File: src/rtl/mac_accum_stage.sv
`default_nettype none
// ============================================================================
// Module   : mac_accum_stage
// Purpose  : Streaming multiply-accumulate back end. Takes one 64-bit signed
//            product per beat from the upstream multiplier, sums a group of
//            beats (dot product) into an ACC_W-bit accumulator and presents
//            the group sum, beat count and sticky signed-overflow flag on a
//            valid/ready output. A drain and the first beat of the next group
//            may share one clock edge, so groups stream with no bubble.
// Ports    : clk        rising-edge clock
//            rst_n      asynchronous active-low reset
//            in_valid   product beat present
//            in_ready   stage can accept a beat
//            in_product signed product (64 bits)
//            in_last    beat closes the current group
//            out_valid  group result available
//            out_ready  consumer accepts result
//            out_acc    signed accumulated sum (ACC_W bits)
//            out_count  beats in the group (CNT_W bits)
//            out_ovf    sticky signed overflow within the group
// Options  : MAC_ACCUM_SATURATE_EN - clamp the accumulator on overflow
//            instead of wrapping modulo 2^ACC_W.
// Revision : 1.0 - initial release
// ============================================================================
module mac_accum_stage #(
  parameter int ACC_W = 72,
  parameter int CNT_W = 8
) (
  input  logic             clk,
  input  logic             rst_n,
  input  logic             in_valid,
  output logic             in_ready,
  input  logic [63:0]      in_product,
  input  logic             in_last,
  output logic             out_valid,
  input  logic             out_ready,
  output logic [ACC_W-1:0] out_acc,
  output logic [CNT_W-1:0] out_count,
  output logic             out_ovf
);

  localparam logic [CNT_W-1:0] C_CNT_ONE = CNT_W'(1);
  localparam logic [CNT_W-1:0] C_CNT_MAX = {CNT_W{1'b1}};

  typedef enum logic [1:0] {
    ST_IDLE  = 2'd0,
    ST_ACCUM = 2'd1,
    ST_HOLD  = 2'd2
  } state_t;

  state_t           state_q, state_d;
  logic [ACC_W-1:0] acc_q, acc_d;
  logic [CNT_W-1:0] cnt_q, cnt_d;
  logic             ovf_q, ovf_d;
  // Holds in_ready low until the first clock after reset release.
  logic             alive_q;

  logic [ACC_W-1:0] w_prod_x;
  logic [ACC_W-1:0] w_sum;
  logic [ACC_W-1:0] w_acc_add;
  logic [CNT_W-1:0] w_cnt_inc;
  logic             w_ovf_now;
  logic             w_close_first;
  logic             w_close_next;

  generate
    if (ACC_W > 64) begin : g_ext_wide
      assign w_prod_x = {{(ACC_W-64){in_product[63]}}, in_product};
    end else begin : g_ext_exact
      assign w_prod_x = in_product;
    end
  endgenerate

  assign w_sum     = acc_q + w_prod_x;
  // Equal operand signs with a differing result sign is a signed overflow.
  assign w_ovf_now = (acc_q[ACC_W-1] == w_prod_x[ACC_W-1]) &&
                     (w_sum[ACC_W-1] != acc_q[ACC_W-1]);

`ifdef MAC_ACCUM_SATURATE_EN
  localparam logic [ACC_W-1:0] C_ACC_MAX = {1'b0, {(ACC_W-1){1'b1}}};
  localparam logic [ACC_W-1:0] C_ACC_MIN = {1'b1, {(ACC_W-1){1'b0}}};
  // Overflow direction follows the (shared) operand sign.
  assign w_acc_add = !w_ovf_now     ? w_sum :
                     acc_q[ACC_W-1] ? C_ACC_MIN : C_ACC_MAX;
`else
  assign w_acc_add = w_sum;
`endif

  assign w_cnt_inc     = cnt_q + C_CNT_ONE;
  // A group is force-closed on beat 2^CNT_W-1 so the counter never wraps.
  assign w_close_first = in_last || (C_CNT_ONE == C_CNT_MAX);
  assign w_close_next  = in_last || (w_cnt_inc == C_CNT_MAX);

  always_comb begin
    state_d   = state_q;
    acc_d     = acc_q;
    cnt_d     = cnt_q;
    ovf_d     = ovf_q;
    in_ready  = 1'b0;
    out_valid = 1'b0;
    case (state_q)
      ST_IDLE: begin
        in_ready = alive_q;
        if (in_valid && alive_q) begin
          acc_d   = w_prod_x;
          cnt_d   = C_CNT_ONE;
          ovf_d   = 1'b0;
          state_d = w_close_first ? ST_HOLD : ST_ACCUM;
        end
      end
      ST_ACCUM: begin
        in_ready = 1'b1;
        if (in_valid) begin
          acc_d   = w_acc_add;
          cnt_d   = w_cnt_inc;
          ovf_d   = ovf_q | w_ovf_now;
          state_d = w_close_next ? ST_HOLD : ST_ACCUM;
        end
      end
      ST_HOLD: begin
        out_valid = 1'b1;
        in_ready  = out_ready;
        if (out_ready) begin
          if (in_valid) begin
            // Drain and first beat of the next group on the same edge.
            acc_d   = w_prod_x;
            cnt_d   = C_CNT_ONE;
            ovf_d   = 1'b0;
            state_d = w_close_first ? ST_HOLD : ST_ACCUM;
          end else begin
            acc_d   = '0;
            cnt_d   = '0;
            ovf_d   = 1'b0;
            state_d = ST_IDLE;
          end
        end
      end
      default: begin
        state_d = ST_IDLE;
      end
    endcase
  end

  always_ff @(posedge clk or negedge rst_n) begin
    if (!rst_n) begin
      state_q <= ST_IDLE;
      acc_q   <= '0;
      cnt_q   <= '0;
      ovf_q   <= 1'b0;
      alive_q <= 1'b0;
    end else begin
      state_q <= state_d;
      acc_q   <= acc_d;
      cnt_q   <= cnt_d;
      ovf_q   <= ovf_d;
      alive_q <= 1'b1;
    end
  end

  assign out_acc   = acc_q;
  assign out_count = cnt_q;
  assign out_ovf   = ovf_q;

endmodule
`default_nettype wire

File: config.mk
export PLATFORM = ihp-sg13g2
export DESIGN_NAME = mac_accum_stage
export DESIGN_NICKNAME = d
export VERILOG_FILES = /design/src/rtl/mac_accum_stage.sv
export SDC_FILE = /design/constraint.sdc
export NUM_CORES = 1
export LEC_CHECK = 0
export ABC_AREA = 1
export BUFFER_PORTS_ARGS = -buffer_cell sg13g2_buf_1
export CAP_MARGIN = 5
export CORE_MARGIN = 20
export CORE_UTILIZATION = 50
export CTS_CLUSTER_SIZE = 4
export DETAILED_ROUTE_END_ITERATION = 8
export PLACE_DENSITY = 0.73
export SLEW_MARGIN = 20
export SYNTH_ARGS = -nofsm -noshare
export SYNTH_HDL_FRONTEND = slang
export SYNTH_SLANG_ARGS = --single-unit
File: constraint.sdc
create_clock -name clk -period 3.9 [get_ports clk]
set_clock_uncertainty 0.05 [all_clocks]
set_input_delay 0.78 -clock clk [delete_from_list [all_inputs] [get_ports clk]]
set_output_delay 0.78 -clock clk [all_outputs]
set_load 0.03 [all_outputs]
==> results of run 1 <==
where the power goes:
| group | internal, mW | switching, mW |
|---|---|---|
| clock | 0.623 | 0.301 |
| sequential | 1.72 | 0.237 |
| combinational | 0.940 | 1.98 |
| total | 3.28 | 2.52 |
worst max path at each step:
stage	from	endpoint	slack [ns]	cells past startpoint
2_1_floorplan	in_product[0]	out_acc[65]$_DFFE_PN0P_	0.39	42
5_1_grt	in_product[0]	out_acc[70]$_DFFE_PN0P_	-0.05	45
3_3_place_gp	in_product[0]	out_acc[66]$_DFFE_PN0P_	0.03	45
6_report	in_product[0]	out_acc[70]$_DFFE_PN0P_	0.24	45
3_5_place_dp	in_product[1]	out_acc[70]$_DFFE_PN0P_	-0.05	45
4_1_cts	in_product[1]	out_acc[70]$_DFFE_PN0P_	0.26	45
logic make-up after synthesis:
kind of cell | synth area share
buffers and inverters | 0.0873
DFF | 0.305
xor gates and xnor gates | 0.00970
other | 0.000539
AOI/OAI and AO/OA | 0.255
and+or+nand+nor | 0.342
metal layers:
metal   up-vias  part of all wire
Metal1     4448                 -
Metal2     3684              0.51
Metal3      137              0.46
Metal4        0             0.027
Metal5        -                 0
tightest hold or removal path: stages, from the launching register on:
cell and delay, ns:
dfrbpq_1 0.18, inv_1 0.04, a21oi_1 0.05
cells in the mapped netlist:
| library cell | instances |
|---|---|
| nor3_1 | 12 |
| nand3b_1 | 2 |
| nor2b_1 | 47 |
| nand2_2 | 89 |
| nand2b_2 | 4 |
| dfrbpq_1 | 84 |
| nand4_1 | 3 |
| and3_1 | 5 |
| xor2_1 | 8 |
| nor2_2 | 1 |
| nand2b_1 | 13 |
| a221oi_1 | 3 |
| nor2_1 | 168 |
| inv_1 | 157 |
| xnor2_1 | 1 |
| inv_2 | 1 |
| nand2_1 | 141 |
| buf_1 | 27 |
| o21ai_1 | 119 |
| or2_1 | 3 |
| a21oi_2 | 2 |
| buf_8 | 5 |
| nor4_1 | 3 |
| a21oi_1 | 168 |
| tiehi | 1 |
| a21o_1 | 3 |
| or2_2 | 4 |
| a22oi_1 | 67 |
| nand3_1 | 39 |
| and2_1 | 10 |
registers in the layout, summed over array words and instances (netlist names):
register / flops
alive_q: 1
out_acc: 72
out_count: 8
out_ovf: 1
state_q: 2
area by class of cell:
type / instances / area [um^2]
fill: 1536 / 10300
multi-input combinational: 915 / 8190
sequential: 84 / 4120
timing repair buffer: 236 / 1750
inverter: 158 / 862
clock buffer: 17 / 749
clock inverter: 12 / 65.3
tie: 1 / 7.26
repair_timing:
| action | in CTS | in global routing |
|---|---|---|
| endpoints found under the setup margin | 0 | 9 |
| gates resized for setup | 0 | 7 |
| setup buffers | 0 | 21 |
==> results.ini, run 1 <==
[floorplanning]
initial_core_util=0.519
num_rows=42
io_pins=152
num_tap_cells=0
die-width_um=204
core_area_mm2=0.0260
dieArea_mm2=0.0417
die_h_um=204

[run]
max_cap_viol_count=0

[cells_and_area]
fin_util=0.605
fin_nets=1482
drive_gt1_frac=0.0864
area_growth_pct=16.7
layout_common_cells=buf_1 (234), inv_1 (169), a21oi_1 (168)
layout_commonest_cell=buf_1
diodes=0
fin_cells=1423
stdcell_area_mm2=0.0157

[clock_network]
holdBufCountCts=0
cts_sinks=84
clk_latency_ns=0.31
cts_tree=done
htreeDepth=4
cts_made_buffers=17
cts_buffer_depth=2
clk_pin_slew_ns=0.03
root_buffer=buf_8

[synth]
syn_inst=1190
synthDistinctLibCells=30
synth-seq-cells=84
seq_area_frac_synth=0.305
synth_area_mm2=0.0135
syn_nets=1259
syn_avg_cell_area_um2=11.3
yosysTopAreaCell=dfrbpq_1
yosys.area.top_type_share=0.305
yosysWarnings=1
ys_top_cells_by_area=dfrbpq_1 (31%), a21oi_1 (11%), nor2_1 (9.0%)

[place]
hpwl_um=25300
port_buffers=151
place_area_mm2=0.0147
dpl.cell_count=1373
dp_slack_ns=-0.0521
gp_congestion=0.542

[power_and_ir_drop]
leakagePower_nw=701
peakVddDrop_mv=10.6
powerDensity_mw_per_mm2=369
finalPower_mw=5.80

[grt]
grt_overflow=0
grtUsagemetal4=0
grt_usage=0.0992
grt_use_metal2=0.237
gr-max-usage-layer=Metal2
antenna_found_initial=0
grt_pass1_vias=8157
grt_pass1_wl_um=49400
grt_start_max_net_pins=17
grtUsagemetal3=0.167

[timing]
drv_fanout=1
hold-worst-slack_ns=0.256
max_clock_freq_ghz=0.273
finalSetupViolCount=0
worstMarginPinSlew_ns=0.396
fin_crit_sh=0.938
postLayoutSetupSlackWorst_ns=0.242
finalCriticalPeriod_ns=3.66
finalHoldViolCount=0
max-slew-margin-rel=0.842
finalMaxSlewViolations=0
tns_ns=0

[drt]
via_count=8269
vias_per_cell=5.81
routed-wl-metal4_um=837
drc_errors=0
wl_um=31200
wl_per_cell_um=21.9
wl_metal3_um=14400
drt-metal2-wl_um=15900
drt_iter0_drc=433
first_pass_iters=4
drtAntennaViolNets=0

[worst_setup_path]
critPathTopFamily=simple AND/OR/NAND/NOR gates
worst_path_max_delay_cell=o21ai_1
startpoint_type=input port
cp.required_ns=4.02
cp_common_cell=nand2_2
r2r-end=out_acc[70]$_DFFE_PN0P_
endpoint_kind=flop
slowest_delay_ns=0.17
crit_type=input port to flop
critPathBufInv=1
worst_ep_arrival_time_ns=3.78
worstPathMaxFanout=3
r2r_setup_slack_ns=0.53
ff2ff_path_depth=44
rr_startpoint=out_acc[0]$_DFFE_PN0P_

[worst_hold_path]
min_from=out_ovf$_DFFE_PN0P_
hold_depth=2
hp-class=flop to flop
hold_end=out_ovf$_DFFE_PN0P_

[outcome]
failed_checks=max-fanout violations
outcome=finished, violations left

No activity file was read; power rests on OpenSTA's default activity.
==> run 2: changes to the inputs <==
--- a/config.mk
+++ b/config.mk
@@ -9,10 +9,10 @@
 export BUFFER_PORTS_ARGS = -buffer_cell sg13g2_buf_1
 export CAP_MARGIN = 5
 export CORE_MARGIN = 20
-export CORE_UTILIZATION = 50
+export CORE_UTILIZATION = 27
+export CTS_BUF_LIST = sg13g2_buf_2 sg13g2_buf_4 sg13g2_buf_8
 export CTS_CLUSTER_SIZE = 4
 export DETAILED_ROUTE_END_ITERATION = 8
-export PLACE_DENSITY = 0.73
 export SLEW_MARGIN = 20
 export SYNTH_ARGS = -nofsm -noshare
 export SYNTH_HDL_FRONTEND = slang
==> run 2 against run 1 <==
Against the previous run:
- the run still ends with max-fanout violations unresolved
- clock-buffer cell count unchanged
- setup slack got worse by 0.017 ns
- global-route usage fell by 3.1 points
- sequential share of layout area is essentially flat
- utilization fell by 28 points
- via count rose by 2.7%
- hold slack gained 0.0012 ns
- routed wire length is 16% higher
- largest power group unchanged
==> results.ini, run 2 (same netlist as run 1, synthesis figures left out) <==
[worst_setup_path]
worst_path_max_delay_cell=o21ai_1
r2r_setup_slack_ns=0.57
worst_ep_arrival_time_ns=3.74
endpoint_kind=flop
cp.required_ns=3.96
ff2ff_path_depth=44
worstPathMaxFanout=3
crit_start=in_product[0]
cp_common_cell=nand2_2
r2r-end=out_acc[66]$_DFFE_PN0P_
rr_startpoint=out_acc[0]$_DFFE_PN0P_
slowest_delay_ns=0.17
critPathTopFamily=simple AND/OR/NAND/NOR gates
startpoint_type=input port
worstSetupPathDepth=45
critPathBufInv=1
crit_type=input port to flop

[timing]
finalHoldViolCount=0
finalCriticalPeriod_ns=3.67
finalSetupViolCount=0
postLayoutSetupSlackWorst_ns=0.225
fin_crit_sh=0.942
grt_setup_unrepaired=true
drv_fanout=1
finalMaxSlewViolations=0
max_clock_freq_ghz=0.272
worstMarginPinSlew_ns=0.471
max-slew-margin-rel=0.812

[grt]
grt_usage=0.0679
grt_pass1_vias=8590
grt_use_metal2=0.153
grtUsagemetal4=0.00288
antenna_found_initial=0
grt_pass1_wl_um=54800
grt_start_max_net_pins=17
grt_overflow=0
gr-max-usage-layer=Metal2
grtUsagemetal3=0.119

[drt]
via_count=8491
drt_iter0_drc=315
vias_per_cell=5.79
wl_um=36200
drtAntennaViolNets=0
first_pass_iters=4
wl_per_cell_um=24.7
drc_errors=0

[worst_hold_path]
hold_depth=2
min_from=out_ovf$_DFFE_PN0P_
hp-class=flop to flop
hold_end=out_ovf$_DFFE_PN0P_

[place]
port_buffers=151
place_area_mm2=0.0150
dpl.cell_count=1413
dp_slack_ns=-0.0753
gp_congestion=0.508
hpwl_um=29600

[cells_and_area]
drive_gt1_frac=0.0880
layout_commonest_cell=buf_1
fin_nets=1525
stdcell_area_mm2=0.0157
diodes=0
area_growth_pct=16.8
fin_cells=1466
layout_common_cells=buf_1 (276), inv_1 (169), nor2_1 (167)
largest_reg_flops=72

[floorplanning]
initial_core_util=0.275
io_pins=152
num_rows=58
die_h_um=263
dieArea_mm2=0.0694
core_area_mm2=0.0489
die-width_um=263
num_tap_cells=0

[run]
max_cap_viol_count=0

[outcome]
outcome=finished, violations left
failed_checks=max-fanout violations

[clock_network]
cts_made_buffers=17
cts_buffer_depth=2
cts_tree=done
clk_latency_ns=0.25
clk_pin_slew_ns=0.04
root_buffer=buf_8
holdBufCountCts=0
cts_sinks=84
htreeDepth=4

[power_and_ir_drop]
powerDensity_mw_per_mm2=358
leakagePower_nw=2100
peakVddDrop_mv=6.77

run 2: cell types whose count changed in the layout (fill, tap and decap cells not counted):
cell / change
buf_1: +42
buf_16: -15
buf_8: +15
nand2_1: -3
nand2_2: +3
a21oi_1: -2
a21oi_2: +2
buf_2: +1
run 2: layer usage:
| layer | wire (um) | up-vias | share of wire |
|---|---|---|---|
| Metal5 | 6 | - | 0.00017 |
| Metal4 | 918 | 2 | 0.025 |
| Metal3 | 17000 | 135 | 0.47 |
| Metal2 | 18200 | 3812 | 0.50 |
| Metal1 | - | 4542 | - |
run 2: how the worst max path moves through the flow:
| stage | to |
|---|---|
| after global placement | out_acc[70]$_DFFE_PN0P_ |
| after CTS | out_acc[66]$_DFFE_PN0P_ |
| final | out_acc[66]$_DFFE_PN0P_ |
| after global routing | out_acc[66]$_DFFE_PN0P_ |
| after floorplan | out_acc[65]$_DFFE_PN0P_ |
| after detailed placement | out_acc[70]$_DFFE_PN0P_ |
run 2: final cells by class:
cell class                 count  area [um^2]
sequential                    84         4120
multi-input combinational    915         8210
inverter                     158          862
fill                        3478        33200
clock buffer                  17          401
tie                            1         7.26
clock inverter                12         65.3
timing repair buffer         279         2080
run 2: worst register-to-register path: cells and delay by family, from the launching register on:
kind	cells	stage delay [ns]
AND/OR/NAND/NOR	41	2.62
AO/OA/AOI/OAI	3	0.33
flip-flops	1	0.21
run 2: power by group:
part	internal, mW	total (mW)	switching [mW]
registers	1.72	1.96	0.241
clock network	0.327	0.606	0.276
logic	1.00	3.07	2.07
total	3.05	5.63	2.58
run 2: per-stage QoR:
step	hold slack (ns)	power (mW)	utilization	TNS, ns
finish	0.257	5.63	0.322	0
floorplan	0.313	4.06	-	0
global route	0.275	6.09	0.322	-0.289
detailed placement	0.241	4.98	0.307	-0.240
CTS	0.260	5.61	0.316	0
global placement	0.245	4.94	0.307	-0.00136
run 2: what timing repair did:
action / in CTS / in global routing
endpoints found under the setup margin: 0 / 12
setup buffers: 0 / 25
gates resized for setup: 0 / 13
==> run 3: changes to the inputs <==
--- a/config.mk
+++ b/config.mk
@@ -5,11 +5,11 @@
 export SDC_FILE = /design/constraint.sdc
 export NUM_CORES = 1
 export LEC_CHECK = 0
-export ABC_AREA = 1
+export ABC_AREA = 0
 export BUFFER_PORTS_ARGS = -buffer_cell sg13g2_buf_1
 export CAP_MARGIN = 5
 export CORE_MARGIN = 20
-export CORE_UTILIZATION = 27
+export CORE_UTILIZATION = 40
 export CTS_BUF_LIST = sg13g2_buf_2 sg13g2_buf_4 sg13g2_buf_8
 export CTS_CLUSTER_SIZE = 4
 export DETAILED_ROUTE_END_ITERATION = 8
==> run 3 against run 2 <==
Against the previous run:
- the run still ends with max-fanout violations unresolved
- clock-buffer cell count stayed put
- utilization grew 12 points
- die area fell by 13%
- via count up 19%
- global-route usage up 2.0 points
- sequential share of layout area shrank 3.3 points
- cell count increased by 6.0%
- register-to-register slack better by 0.57 ns
- clock power fell by 3%
- area after synthesis is 26% higher
==> results.ini, run 3 <==
[worst_hold_path]
min_from=out_ovf$_DFFE_PN0P_
hp-class=flop to flop

[clock_network]
cts_resized=0
cts_sinks=84
cts_tree=done
clk_latency_ns=0.24
clk_pin_slew_ns=0.03
cts_buffer_depth=2
postCtsSetupBuffers=0
holdBufCountCts=0
cts_made_buffers=17
root_buffer=buf_8
htreeDepth=4

[cells_and_area]
area_growth_pct=5.93
diodes=0
stdcell_area_mm2=0.0180
fin_nets=1613
largest_reg_flops=72
layout_common_cells=buf_1 (268), o21ai_1 (175), a21oi_1 (124)
fin_cells=1554
drive_gt1_frac=0.0219
layout_commonest_cell=buf_1
fin_util=0.437

[place]
dpl.cell_count=1525
port_buffers=151
gp_congestion=0.517
place_area_mm2=0.0176
dp_slack_ns=0.494
hpwl_um=33100

[grt]
antenna_found_initial=0
grt_usage=0.0874
grt_overflow=0
grt_pass1_vias=9862
grt_start_max_net_pins=17
grt_pass1_wl_um=63900

[worst_setup_path]
rr_startpoint=out_acc[1]$_DFFE_PN0P_
worstPathMaxFanout=5
endpoint_kind=flop
crit_start=in_product[0]
crit_type=input port to flop
cp.required_ns=3.96
startpoint_type=input port
worst_ep_arrival_time_ns=3.22

[synth]
synth_area_mm2=0.0170
seq_area_frac_synth=0.242
yosysWarnings=1
synthDistinctLibCells=39
syn_avg_cell_area_um2=12.0
yosys.area.top_type_share=0.242
synth.most_common_cell=o21ai_1
syn_nets=1493
syn_inst=1424
synth_common_cells=o21ai_1 (175), buf_1 (133), a21oi_1 (124)
ys_top_cells_by_area=dfrbpq_1 (24%), o21ai_1 (9.3%), a21oi_1 (6.6%)
synth-seq-cells=84
yosysTopAreaCell=dfrbpq_1
yosys_most_used_dff=dfrbpq_1

[outcome]
failed_checks=max-fanout violations
outcome=finished, violations left

[drt]
wl_per_cell_um=26.4
vias_per_cell=6.51
via_count=10100
drc_errors=0
drt_iter0_drc=626
first_pass_iters=4
drtAntennaViolNets=0
wl_um=41100

[power_and_ir_drop]
leakagePower_nw=1490
p_int_mw=3.17
finalPower_mw=5.79
sw_frac_of_total=0.452
power_frac_seq=0.346
p_clk_frac=0.101
power.share.combinational=0.552
powerDensity_mw_per_mm2=321
peakVddDrop_mv=11.5
p_sw_mw=2.62

[floorplanning]
core_area_mm2=0.0413
initial_core_util=0.413
dieArea_mm2=0.0607
num_tap_cells=0
io_pins=152
die_h_um=246
num_rows=53
die-width_um=246

[timing]
finalMaxSlewViolations=0
max-slew-margin-rel=0.787
finalHoldViolCount=0
finalCriticalPeriod_ns=3.16
tns_ns=0
finalSetupViolCount=0
postLayoutSetupSlackWorst_ns=0.737
fin_crit_sh=0.811
worstMarginPinSlew_ns=0.535
grt_setup_unrepaired=false
hold-worst-slack_ns=0.255
max_clock_freq_ghz=0.316
drv_fanout=1

[run]
max_cap_viol_count=0

[run 3: cell types whose count changed after synthesis, moves of 28 or more]
cell,change
a21o_1,+31
a21oi_1,-44
a221oi_1,+31
and2_1,+30
buf_1,+106
inv_1,-87
nand2_1,-28
nand2_2,-88
nor2_1,-60
nor2b_1,-34
nor3_1,+70
o21ai_1,+56
xnor2_1,+67
[run 3: cell type report]
cell class                 count  area, um^2
multi-input combinational   1097       11100
clock buffer                  17         401
sequential                    84        4120
inverter                      72         399
tie                            1        7.26
clock inverter                12        65.3
fill                        2741       23200
timing repair buffer         271        1970
[run 3: power groups by stage]
stage / Combinational [mW] / Clock (mW) / Sequential (mW)
after floorplan: 2.35 / 0 / 2.14
after global placement: 3.14 / 0 / 2.00
after detailed placement: 3.20 / 0 / 2.01
after CTS: 3.21 / 0.599 / 2.00
after global routing: 3.55 / 0.636 / 2.06
final: 3.20 / 0.586 / 2.01
[run 3: worst max-delay path: stages]
cell	delay, ns
buf_1	0.09
a21o_1	0.13
a221oi_1	0.23
nor4_1	0.09
or3_1	0.23
a221oi_1	0.30
nand2_1	0.15
a221oi_1	0.17
buf_1	0.22
o21ai_1	0.22
a21oi_2	0.17
o21ai_1	0.09
xnor2_1	0.09
mux2_1	0.18
o21ai_1	0.08
[run 3: cell families (layout without fill, tap and decap cells)]
family	Yosys count	in the layout	synth area share
DFF	84	84	0.242
xor gates and xnor gates	101	101	0.0861
muxes	21	21	0.0224
AOI/OAI and AO/OA	452	452	0.269
and+or+nand+nor	523	523	0.273
other	1	1	0.000426
buffers and inverters	242	372	0.107
[run 3: routing by layer]
metal	global-route usage	wire [um]
Metal5	0	22
Metal4	0.00172	1340
Metal3	0.142	18500
Metal2	0.214	21200
[run 3: final timing paths]
path,end,slack [ns],depth (start not counted)
min in group asynchronous,out_acc[50]$_DFFE_PN0P_,0.83,1
setup / recovery,out_acc[57]$_DFFE_PN0P_,0.74,15
hold reg to reg,out_ovf$_DFFE_PN0P_,0.25,2
max in group asynchronous,out_acc[30]$_DFFE_PN0P_,2.16,4
hold / removal,out_ovf$_DFFE_PN0P_,0.25,2
setup reg to reg,out_acc[57]$_DFFE_PN0P_,1.14,14
